--- src/rtl/character_row_sequencer_pkg.sv ---
// Shared definitions for the character row sequencer: cell-word field
// positions, sequencer state encoding and character cell height.
// No ports; imported by character_row_sequencer and pixel_fifo.
package character_row_sequencer_pkg;

  // Cell word layout as stored in text memory.
  localparam int CELL_INDEX_LSB     = 0;
  localparam int CELL_INDEX_MSB     = 7;
  localparam int CELL_XSIZE_BIT     = 8;
  localparam int CELL_YSIZE_BIT     = 9;
  localparam int CELL_HALFTONE_BIT  = 10;
  localparam int CELL_UNDERLINE_BIT = 11;
  localparam int CELL_INVERT_BIT    = 12;
  localparam int CELL_COLOUR_LSB    = 13;
  localparam int CELL_COLOUR_MSB    = 15;

  // Scanlines per character cell (ychar runs 0..CHARHEIGHT_RANGE-1).
  localparam int CHARHEIGHT_RANGE = 10;

  // Queued entry is {colour[2:0], pixels[7:0]}.
  localparam int PIXEL_ENTRY_WIDTH = 11;

  typedef enum logic [1:0] {
    ST_IDLE    = 2'd0,
    ST_FETCH   = 2'd1,
    ST_LOAD    = 2'd2,
    ST_CAPTURE = 2'd3
  } seq_state_e;

  // An out-of-range scanline is pinned to the last row of the cell so the
  // generator never sees an index outside its glyph.
  function automatic logic [3:0] clamp_ychar(input logic [3:0] y);
    logic [3:0] y_max;
    y_max = 4'(CHARHEIGHT_RANGE - 1);
    return (y > y_max) ? y_max : y;
  endfunction

endpackage

--- src/rtl/character_row_sequencer_pixel_fifo.sv ---
// pixel_fifo: 2-entry valid/ready FIFO with synchronous flush.
// Ports: clk, reset_n, flush, in_vld/in_rdy/in_dat (push), out_vld/out_rdy/out_dat (pop).
// out_vld and out_dat come straight from flops; push accepted on a full FIFO when popping.
module pixel_fifo
  import character_row_sequencer_pkg::*;
#(
  parameter int WIDTH = PIXEL_ENTRY_WIDTH
) (
  input  logic             clk,
  input  logic             reset_n,
  input  logic             flush,
  input  logic             in_vld,
  output logic             in_rdy,
  input  logic [WIDTH-1:0] in_dat,
  output logic             out_vld,
  input  logic             out_rdy,
  output logic [WIDTH-1:0] out_dat
);

  // head is the presented entry, tail the one behind it.
  logic             head_vld_q, head_vld_d;
  logic [WIDTH-1:0] head_dat_q, head_dat_d;
  logic             tail_vld_q, tail_vld_d;
  logic [WIDTH-1:0] tail_dat_q, tail_dat_d;
  logic             pop;
  logic             push;

  assign pop     = head_vld_q & out_rdy;
  // tail occupied means full; a pop in the same cycle frees a slot.
  assign in_rdy  = ~tail_vld_q | out_rdy;
  assign push    = in_vld & in_rdy;
  assign out_vld = head_vld_q;
  assign out_dat = head_dat_q;

  always_comb begin
    head_vld_d = head_vld_q;
    head_dat_d = head_dat_q;
    tail_vld_d = tail_vld_q;
    tail_dat_d = tail_dat_q;
    if (flush) begin
      head_vld_d = 1'b0;
      tail_vld_d = 1'b0;
    end else begin
      if (pop) begin
        head_vld_d = tail_vld_q;
        head_dat_d = tail_dat_q;
        tail_vld_d = 1'b0;
      end
      if (push) begin
        if (!head_vld_d) begin
          head_vld_d = 1'b1;
          head_dat_d = in_dat;
        end else begin
          tail_vld_d = 1'b1;
          tail_dat_d = in_dat;
        end
      end
    end
  end

  always_ff @(posedge clk) begin
    if (!reset_n) begin
      head_vld_q <= 1'b0;
      head_dat_q <= '0;
      tail_vld_q <= 1'b0;
      tail_dat_q <= '0;
    end else begin
      head_vld_q <= head_vld_d;
      head_dat_q <= head_dat_d;
      tail_vld_q <= tail_vld_d;
      tail_dat_q <= tail_dat_d;
    end
  end

endmodule

--- src/rtl/character_row_sequencer.sv ---
// Per-scanline text row walker: fetches cell words, drives the character
// generator, queues {colour, pixels} for the serialiser; owns double-width pairing.
// Ports: line_start/row_base/ychar/lower_half (line setup), fetch_* (text memory
// req/ack), cg_* (generator), out_* (valid/ready pixel stream), line_busy/line_done.
module character_row_sequencer
  import character_row_sequencer_pkg::*;
#(
  parameter int COLUMNS         = 80,
  parameter int ADDR_WIDTH      = 12,
  parameter int CHARINDEX_WIDTH = 8
) (
  input  logic                       clk,
  input  logic                       reset_n,
  input  logic                       line_start,
  input  logic [ADDR_WIDTH-1:0]      row_base,
  input  logic [3:0]                 ychar,
  input  logic                       lower_half,
  output logic                       fetch_req,
  output logic [ADDR_WIDTH-1:0]      fetch_addr,
  input  logic                       fetch_ack,
  input  logic [15:0]                fetch_data,
  output logic [CHARINDEX_WIDTH-1:0] cg_character_index,
  output logic [3:0]                 cg_ychar,
  output logic                       cg_xsize,
  output logic                       cg_ysize,
  output logic                       cg_xpart,
  output logic                       cg_ypart,
  output logic                       cg_halftone,
  output logic                       cg_underline,
  output logic                       cg_invert,
  input  logic [7:0]                 cg_row_pixels,
  output logic                       out_valid,
  input  logic                       out_ready,
  output logic [7:0]                 out_pixels,
  output logic [2:0]                 out_colour,
  output logic                       line_busy,
  output logic                       line_done
);

  localparam int COL_W = (COLUMNS > 1) ? $clog2(COLUMNS) : 1;
  localparam logic [COL_W-1:0] LAST_COL = COL_W'(COLUMNS - 1);

  seq_state_e            state_q, state_d;
  logic [COL_W-1:0]      col_q, col_d;
  logic [ADDR_WIDTH-1:0] row_base_q, row_base_d;
  logic [3:0]            ychar_q, ychar_d;
  logic                  lower_half_q, lower_half_d;
  logic [15:0]           cell_q, cell_d;
  // Doubles as the pair flag: set while the right half of a wide cell is emitted.
  logic                  xpart_q, xpart_d;
  logic                  line_done_q, line_done_d;

  logic                         fifo_push_vld;
  logic                         fifo_push_rdy;
  logic                         fifo_flush;
  logic [PIXEL_ENTRY_WIDTH-1:0] fifo_push_dat;
  logic [PIXEL_ENTRY_WIDTH-1:0] fifo_out_dat;

  assign fifo_push_dat = {cell_q[CELL_COLOUR_MSB:CELL_COLOUR_LSB], cg_row_pixels};

  always_comb begin
    state_d       = state_q;
    col_d         = col_q;
    row_base_d    = row_base_q;
    ychar_d       = ychar_q;
    lower_half_d  = lower_half_q;
    cell_d        = cell_q;
    xpart_d       = xpart_q;
    line_done_d   = 1'b0;
    fifo_push_vld = 1'b0;
    fifo_flush    = 1'b0;

    if (line_start) begin
      // A new line always wins; outside IDLE this aborts the current one,
      // dropping queued bytes and any half-emitted pair.
      state_d      = ST_FETCH;
      col_d        = '0;
      row_base_d   = row_base;
      ychar_d      = clamp_ychar(ychar);
      lower_half_d = lower_half;
      xpart_d      = 1'b0;
      fifo_flush   = (state_q != ST_IDLE);
    end else begin
      unique case (state_q)
        ST_IDLE: ;
        ST_FETCH: begin
          if (fetch_ack) begin
            cell_d  = fetch_data;
            xpart_d = 1'b0;
            state_d = ST_LOAD;
          end
        end
        ST_LOAD: state_d = ST_CAPTURE;
        ST_CAPTURE: begin
          fifo_push_vld = 1'b1;
          if (fifo_push_rdy) begin
            if (col_q == LAST_COL) begin
              // A wide cell here emits only its left half.
              state_d     = ST_IDLE;
              col_d       = '0;
              xpart_d     = 1'b0;
              line_done_d = 1'b1;
            end else begin
              col_d = col_q + COL_W'(1);
              if (cell_q[CELL_XSIZE_BIT] && !xpart_q) begin
                // Right half reuses the latched cell; its own address is skipped.
                xpart_d = 1'b1;
                state_d = ST_LOAD;
              end else begin
                xpart_d = 1'b0;
                state_d = ST_FETCH;
              end
            end
          end
        end
        default: state_d = ST_IDLE;
      endcase
    end
  end

  always_ff @(posedge clk) begin
    if (!reset_n) begin
      state_q      <= ST_IDLE;
      col_q        <= '0;
      row_base_q   <= '0;
      ychar_q      <= '0;
      lower_half_q <= 1'b0;
      cell_q       <= '0;
      xpart_q      <= 1'b0;
      line_done_q  <= 1'b0;
    end else begin
      state_q      <= state_d;
      col_q        <= col_d;
      row_base_q   <= row_base_d;
      ychar_q      <= ychar_d;
      lower_half_q <= lower_half_d;
      cell_q       <= cell_d;
      xpart_q      <= xpart_d;
      line_done_q  <= line_done_d;
    end
  end

  // Address is zero outside FETCH so the bus is quiet when idle.
  assign fetch_req  = (state_q == ST_FETCH);
  assign fetch_addr = fetch_req ? (row_base_q + ADDR_WIDTH'(col_q)) : '0;

  assign cg_character_index = CHARINDEX_WIDTH'(cell_q[CELL_INDEX_MSB:CELL_INDEX_LSB]);
  assign cg_ychar           = ychar_q;
  assign cg_xsize           = cell_q[CELL_XSIZE_BIT];
  assign cg_ysize           = cell_q[CELL_YSIZE_BIT];
  assign cg_xpart           = xpart_q;
  assign cg_ypart           = lower_half_q & cell_q[CELL_YSIZE_BIT];
  assign cg_halftone        = cell_q[CELL_HALFTONE_BIT];
  assign cg_underline       = cell_q[CELL_UNDERLINE_BIT];
  assign cg_invert          = cell_q[CELL_INVERT_BIT];

  assign line_busy = (state_q != ST_IDLE);
  assign line_done = line_done_q;

  pixel_fifo #(
    .WIDTH(PIXEL_ENTRY_WIDTH)
  ) u_pixel_fifo (
    .clk     (clk),
    .reset_n (reset_n),
    .flush   (fifo_flush),
    .in_vld  (fifo_push_vld),
    .in_rdy  (fifo_push_rdy),
    .in_dat  (fifo_push_dat),
    .out_vld (out_valid),
    .out_rdy (out_ready),
    .out_dat (fifo_out_dat)
  );

  assign out_colour = fifo_out_dat[10:8];
  assign out_pixels = fifo_out_dat[7:0];

endmodule

--- config.mk ---
export PLATFORM = asap7
export DESIGN_NAME = character_row_sequencer
export DESIGN_NICKNAME = d
export VERILOG_FILES = /design/src/rtl/character_row_sequencer_pkg.sv /design/src/rtl/character_row_sequencer_pixel_fifo.sv /design/src/rtl/character_row_sequencer.sv
export SDC_FILE = /design/constraint.sdc
export NUM_CORES = 1
export LEC_CHECK = 0
export ABC_AREA = 1
export BUFFER_PORTS_ARGS = -buffer_cell BUFx2_ASAP7_75t_R
export CAP_MARGIN = 20
export CORE_UTILIZATION = 46
export CORNER = TC
export CTS_CLUSTER_SIZE = 28
export DETAILED_ROUTE_END_ITERATION = 16
export MAX_ROUTING_LAYER = M5
export PLACE_DENSITY_LB_ADDON = 0.2
export SLEW_MARGIN = 20
export SYNTH_ARGS = -nofsm -noshare
export SYNTH_HDL_FRONTEND = slang
export SYNTH_SLANG_ARGS = --single-unit
--- constraint.sdc ---
# times in ps, capacitances in fF
create_clock -name clk -period 340 [get_ports clk]
set_input_delay 17 -clock clk [delete_from_list [all_inputs] [get_ports clk]]
set_output_delay 17 -clock clk [all_outputs]
set_load 1 [all_outputs]
==> results.cfg, run 1 <==
[outcome]
status = finished clean

[synthesis]
yosysTopAreaCell = DFFHQNx1
synth-warning-count = 1
synth.top_cells.by_area = DFFHQNx1, AOI21x1, NAND2x1, INVx1, OA211x2
synth_most_common_cell = INVx1
synth_fp_nets = 506
ys_seq_elements = 68
synthFlopType = DFFHQNx1
synth.cells.most_frequent = INVx1, DFFHQNx1, NAND2x1
yosysUniqueCellTypes = 25
synth_cells = 459
syn_area_per_cell_um2 = 0.118
netlist_area_um2 = 54.2
synthArstFlopShare_pct = 0
synth_top_area_share_pct = 36.6
synth-seq-area-share_pct = 36.6

[global_route]
grt.overflow.total = 0
grt_max_degree = 47
track_usage_pct = 10.5
grt_pass1_vias = 4075
grt_pass1_wl_mm = 1.77

[final_layout]
nets = 645
stdcell_area_um2 = 68.0
syn_to_final_growth_pct = 25.4
n_antenna_cell = 0
nFillCells = 646
multi_input_area_um2 = 28.1
register_area_um2 = 19.9
drive_gt1_share_pct = 41.0

[floorplanning]
placeableCoreArea_um2 = 114
initial_utilization_pct = 47.6
dieArea_um2 = 165
die_w_um = 12.9
pin_count = 92
die_h_um = 12.9
rows = 39

[clock_network]
cts_buffers = 9
cts_tree = done
clk_latency_ps = 62
clockBufferDepth = 2
clk_pin_slew_ps = 22
cts.sinks = 68
clockRootBuffer = BUFx4
cts-htree-levels = 3

[setup_path]
cpPeakStageDelay_ps = 68
required_ps = 323
slowest_stage = DFFHQNx1
critical_path.cell_chain = NAND2x1, OAI21x1, OAI21x1, NAND2x1, BUFx3, AO21x1, AND2x2, BUFx2
crit_fanout = 5
cp.arrival_ps = 314
critPathKind = reg -> out
endpoint_kind = output pin
start_kind = register
cpLargestDelayFamily = compound AO/OA/AOI/OAI gates
crit_buf_inv = 2

[power]
power_leakage_nw = 63.8
finalPower_mw = 0.495
pwr_density_cell_mw_per_mm2 = 7280
irDropWorstVdd_mv = 3.12

[timing]
hold_viol = 0
tightest_slew_ps = 127
slew_viol_final = 0
rsz0062_at_grt = true
tns_ps = 0
clock-skew-final_ps = 4.10
period_minus_slack_ps = 331
setup_viol = 0
slew_headroom_pct = 60.4
fmax_mhz = 3020
fin_crit_sh_pct = 97.5
whs_ps = 2.14

[place]
post-dp-hpwl_um = 769
placed_cell_area_um2 = 61.1
io_buffers = 91
gp_congestion = 0.605

[drt]
drcViolationCount = 0
post_drt_wl_per_cell_um = 1.57
first_iter_violations = 86
totalWireLength_mm = 1.07
drtAntennaViolNets = 0
via_per_inst = 6.06
dr.pass1.iters = 3
vias = 4120

[job]
maxCapViolCount = 0

[hold_path]
min_path_type = in -> reg
==> sequential cells by signal, summed over array words and instances (netlist names), 2 cells and up <==
| register | count |
|---|---|
| row_base_q | 12 |
| u_pixel_fifo.tail_dat_q | 11 |
| state_q | 2 |
| u_pixel_fifo.out_dat | 11 |
| cg_ychar | 4 |
| cell_q | 16 |
| col_q | 7 |
==> path summary, 6_finish.rpt <==
check | slack, ps | cells after the start | to | start
max | 9 | 8 | fetch_addr[7] | row_base_q[2]
min | 2 | 3 | row_base_q[3] | row_base[3]
max reg2reg | 57 | 8 | u_pixel_fifo.out_dat[2] | state_q[1]
min reg2reg | 53 | 1 | u_pixel_fifo.tail_dat_q[5] | u_pixel_fifo.tail_dat_q[5]
==> cell families after synthesis <==
logic type                 synth area share (%)
AOI/OAI and AO/OA                          28.2
xor gates and xnor gates                   1.78
adders and majority gates                 0.377
buffers and inverters                      11.8
DFF                                        36.6
and+or+nand+nor                            21.2
==> worst register-to-register path, stage delays in order, from the launching register on <==
cell,delay [ps]
DFFHQNx1,78
NOR2x2,24
NAND2x2,27
NOR2x2,22
NAND2x2,17
BUFx3,41
NOR2x1,23
AO21x1,25
AOI21x1,13
==> layout make-up <==
type / count / area share (%)
multi-input combinational: 272 / 41.3
tap: 78 / 3.35
clock buffer: 15 / 2.51
sequential: 68 / 29.2
inverter: 87 / 5.73
timing repair buffer: 160 / 17.9
==> timing repair <==
item                                    in CTS  in global routing
resized for setup                            4                  5
pin swaps                                    1                  8
endpoints found under the setup margin       2                  3
hold buffers                                32                  5
setup buffers                               14                 11
hold endpoints to repair                    32                  5
==> metal layers <==
| metal | vias up | part of all wire (%) | GRT usage, % | wire length (um) |
|---|---|---|---|---|
| M3 | 212 | 43 | 14.3 | 457 |
| M2 | 2113 | 43 | 19.2 | 460 |
| M6 | 0 | 0 | - | 0 |
| M1 | 1740 | - | - | - |
| M7 | - | 0 | - | 0 |
| M4 | 55 | 9.7 | 3.50 | 103 |
| M5 | 0 | 4.1 | 2.89 | 44 |
==> placed cells by master (no fill, tap or decap) <==
master and instances:
AND2x2 7, AND3x1 10, AND3x4 1, AO21x1 28
AO32x1 2, AOI211x1 1, AOI21x1 42, BUFx10 2
BUFx2 129, BUFx3 33, BUFx4 9, BUFx4f 2
DFFHQNx1 65, DFFHQNx2 3, FAx1 1, INVx1 81
INVx2 6, NAND2x1 44, NAND2x2 4, NOR2x1 37
NOR2x2 4, OA211x2 29, OA21x2 12, OAI21x1 25
OR3x1 18, OR4x1 1, XOR2x2 6
==> stage by stage <==
step,setup slack [ps],std cells,util (%)
floorplan,85.0,459,-
global placement,63.8,603,53.8
detailed placement,57.2,603,53.8
CTS,0.324,664,58.4
global route,-2.74,680,59.8
finish,8.55,680,59.8
==> report_power, final <==
part | switching [mW] | total (mW) | leakage [nW] | internal, mW
sequential | 0.00518 | 0.250 | 15.2 | 0.244
combinational | 0.0379 | 0.0769 | 46.5 | 0.0390
clock | 0.0800 | 0.168 | 2.10 | 0.0884
Note: power is estimated with default switching activity, not from simulation.
==> run 2, diff against run 1 <==
Settings changed: SYNTH_HIERARCHICAL from default to 1, SYNTH_MINIMUM_KEEP_SIZE from default to 0.
==> run 2 against run 1 <==
Net effect:
- clock skew grew 0.068 ps
- sequential share of layout area shrank 2.1 points
- via count rose by 9.8%
- highest routed layer unchanged
- total power shrank 1.5%
- die area increased by 7.5%
- largest power group unchanged
- first-iteration DRC count fell by 10%
- clock power down 8%
- worst hold slack improved by 2.0 ps
- largest cell class unchanged
- critical path type unchanged
- synthesized cell count grew 8.3%
- sequential power barely moved
- critical endpoint is now fetch_addr[9]
- setup slack better by 2.5 ps
- core utilization is 0.99 points lower
==> results.cfg, run 2 <==
[drt]
drtAntennaViolNets = 0
drcViolationCount = 0
via_per_inst = 6.14
post_drt_wl_per_cell_um = 1.59
vias = 4522
totalWireLength_mm = 1.17
first_iter_violations = 77
dr.pass1.iters = 6

[place]
io_buffers = 91
post-dp-hpwl_um = 852
gp_congestion = 0.559

[outcome]
status = finished clean

[synthesis]
synthFlopType = DFFHQNx1
synth_cells = 497
synth-seq-area-share_pct = 33.6
synthArstFlopShare_pct = 0
netlist_area_um2 = 59.0
syn_area_per_cell_um2 = 0.119
yosysTopAreaCell = DFFHQNx1
synth_fp_nets = 544
yosysUniqueCellTypes = 30
synth.top_cells.by_area = DFFHQNx1, NOR2x1, NAND2x1, OAI21x1, OA211x2
ys_seq_elements = 68
synth.cells.most_frequent = NOR2x1, DFFHQNx1, INVx1
synth_most_common_cell = NOR2x1
synth_top_area_share_pct = 33.6
synth-warning-count = 33

[power]
pwr_density_cell_mw_per_mm2 = 6640
power_leakage_nw = 69.5
internal_power_mw = 0.362
p_sw_mw = 0.126
seq_power_share_pct = 51.3
power_frac_clock_pct = 31.8
irDropWorstVdd_mv = 3.53
p_sw_share_pct = 25.7
power_frac_comb_pct = 16.9

[final_layout]
reg.largest.list = cell_q (16), row_base_q (12)
nFillCells = 706
multi_input_area_um2 = 32.8
drive_gt1_share_pct = 42.8
register_area_um2 = 19.9
largest_register_ffs = 16
nets = 698
n_antenna_cell = 0
regMostFlops = cell_q
final_cell_mix = BUFx2, NOR2x1, INVx1, NAND2x1, DFFHQNx1
syn_to_final_growth_pct = 24.4
layout_commonest_cell = BUFx2
fin_util_pct = 58.8

[setup_path]
cpLargestDelayFamily = simple AND/OR/NAND/NOR gates
cpPeakStageDelay_ps = 74
crit_fanout = 6
r2r-start = state_q[1]
cp.arrival_ps = 312
endpoint_kind = output pin
crit_buf_inv = 1
slowest_stage = DFFHQNx2
crit_start = col_q[6]
start_kind = register
critical_path.cell_chain = XNOR2x1, NOR2x1, NAND2x1, NOR2x1, NOR2x1, NOR2x1, NOR2x1, NOR2x1, BUFx3
critPathKind = reg -> out
path_common_cell = NOR2x1
required_ps = 323

[clock_network]
clockBufferDepth = 2
clk_pin_slew_ps = 22
cts-htree-levels = 3
clk_latency_ps = 62
cts_tree = done
cts.sinks = 68
cts_buffers = 9
clockRootBuffer = BUFx4

[timing]
fmax_mhz = 3040
hold_viol = 0
tns_ps = 0
fin_crit_sh_pct = 96.8
tightest_slew_ps = 138
slew_viol_final = 0
clock-skew-final_ps = 4.17
slew_headroom_pct = 56.9
period_minus_slack_ps = 329
setup_viol = 0

[floorplanning]
rows = 41
dieArea_um2 = 178
die_w_um = 13.3
pin_count = 92
die_h_um = 13.3
placeableCoreArea_um2 = 125
initial_utilization_pct = 47.2

[global_route]
grt_pass1_wl_mm = 1.89
grt_pass1_vias = 4281
grt.overflow.total = 0
track_usage_pct = 10.6
grt_max_degree = 28

[hold_path]
min_path_type = in -> reg
hold_start = fetch_data[12]

[job]
maxCapViolCount = 0
## run 2: cell types whose count changed after synthesis, sizes merged, moves of 3 or more
cell,change
INV,-18
AND3,-3
OA21,+12
OAI21,+6
BUF,+5
NOR2,+38
XNOR2,+4
AO21,-4
NAND2,+16
AOI21,-17
## run 2: worst paths after layout
kind / endpoint / slack, ps / cells past startpoint
worst max register to register: u_pixel_fifo/tail_dat_q[1] / 46 / 8
worst min-delay path: cell_q[12] / 4 / 3
worst max-delay path: fetch_addr[9] / 11 / 9
worst min register to register: u_pixel_fifo/out_dat[5] / 68 / 3
## run 2: layout make-up
class                           instances  area share, %
Multi-Input combinational cell        323           44.7
Tap cell                               82           3.26
Timing Repair Buffer                  180           18.6
Inverter                               69           4.21
Sequential cell                        68           27.2
Clock inverter                          1         0.0993
Clock buffer                           13           1.95
## run 2: cells by family (layout without fill, tap and decap cells)
family / Yosys count / in the layout / synth area share [%]
buffers and inverters: 106 / 263 / 10.9
AO/OA/AOI/OAI: 137 / 137 / 25.5
adder cells (fa/ha/maj): 1 / 1 / 0.346
AND/OR/NAND/NOR: 176 / 176 / 27.3
XOR/XNOR: 9 / 9 / 2.47
flip-flops: 68 / 68 / 33.6
## run 2: worst register-to-register path: cells and delay by family, from the launching register on
family / cells / stage delay, ps
flops: 1 / 62
simple gates: 3 / 93
buf+inv: 2 / 60
compound gates: 3 / 65
## run 2: repair_timing
action	in CTS	in global routing
endpoints found under the hold margin	31	5
resized for setup	5	6
endpoints found under the setup margin	6	6
pin swaps	0	11
hold buffers	47	5
setup buffers	6	20
## run 2: per-stage QoR
stage          cell area (um^2)  setup slack [ps]  power, mW  instances  hold WS, ps
6_report                   73.4              11.0      0.488        736         4.11
5_1_grt                    73.4             -3.50      0.503        736      -0.0299
4_1_cts                    71.2              2.41      0.486        711        0.649
3_5_place_dp               65.7              47.5      0.327        644         44.2
3_3_place_gp               65.7              54.0      0.327        644         44.0
2_1_floorplan              59.0              80.3      0.308        497         23.2
## run 2: routing by layer
metal | wire [um] | part of all wire (%) | track usage [%]
M2 | 436 | 37 | 16.3
M3 | 592 | 51 | 16.6
M4 | 77 | 6.6 | 3.02
M5 | 65 | 5.6 | 4.06
M6 | 0 | 0 | -
M7 | 0 | 0 | -
## run 2: power by group through the flow
stage | registers [mW] | clock network [mW] | logic (mW)
5_1_grt | 0.250 | 0.166 | 0.0865
2_1_floorplan | 0.259 | 0 | 0.0490
3_5_place_dp | 0.260 | 0 | 0.0672
6_report | 0.250 | 0.155 | 0.0823
4_1_cts | 0.250 | 0.158 | 0.0779
3_3_place_gp | 0.260 | 0 | 0.0670
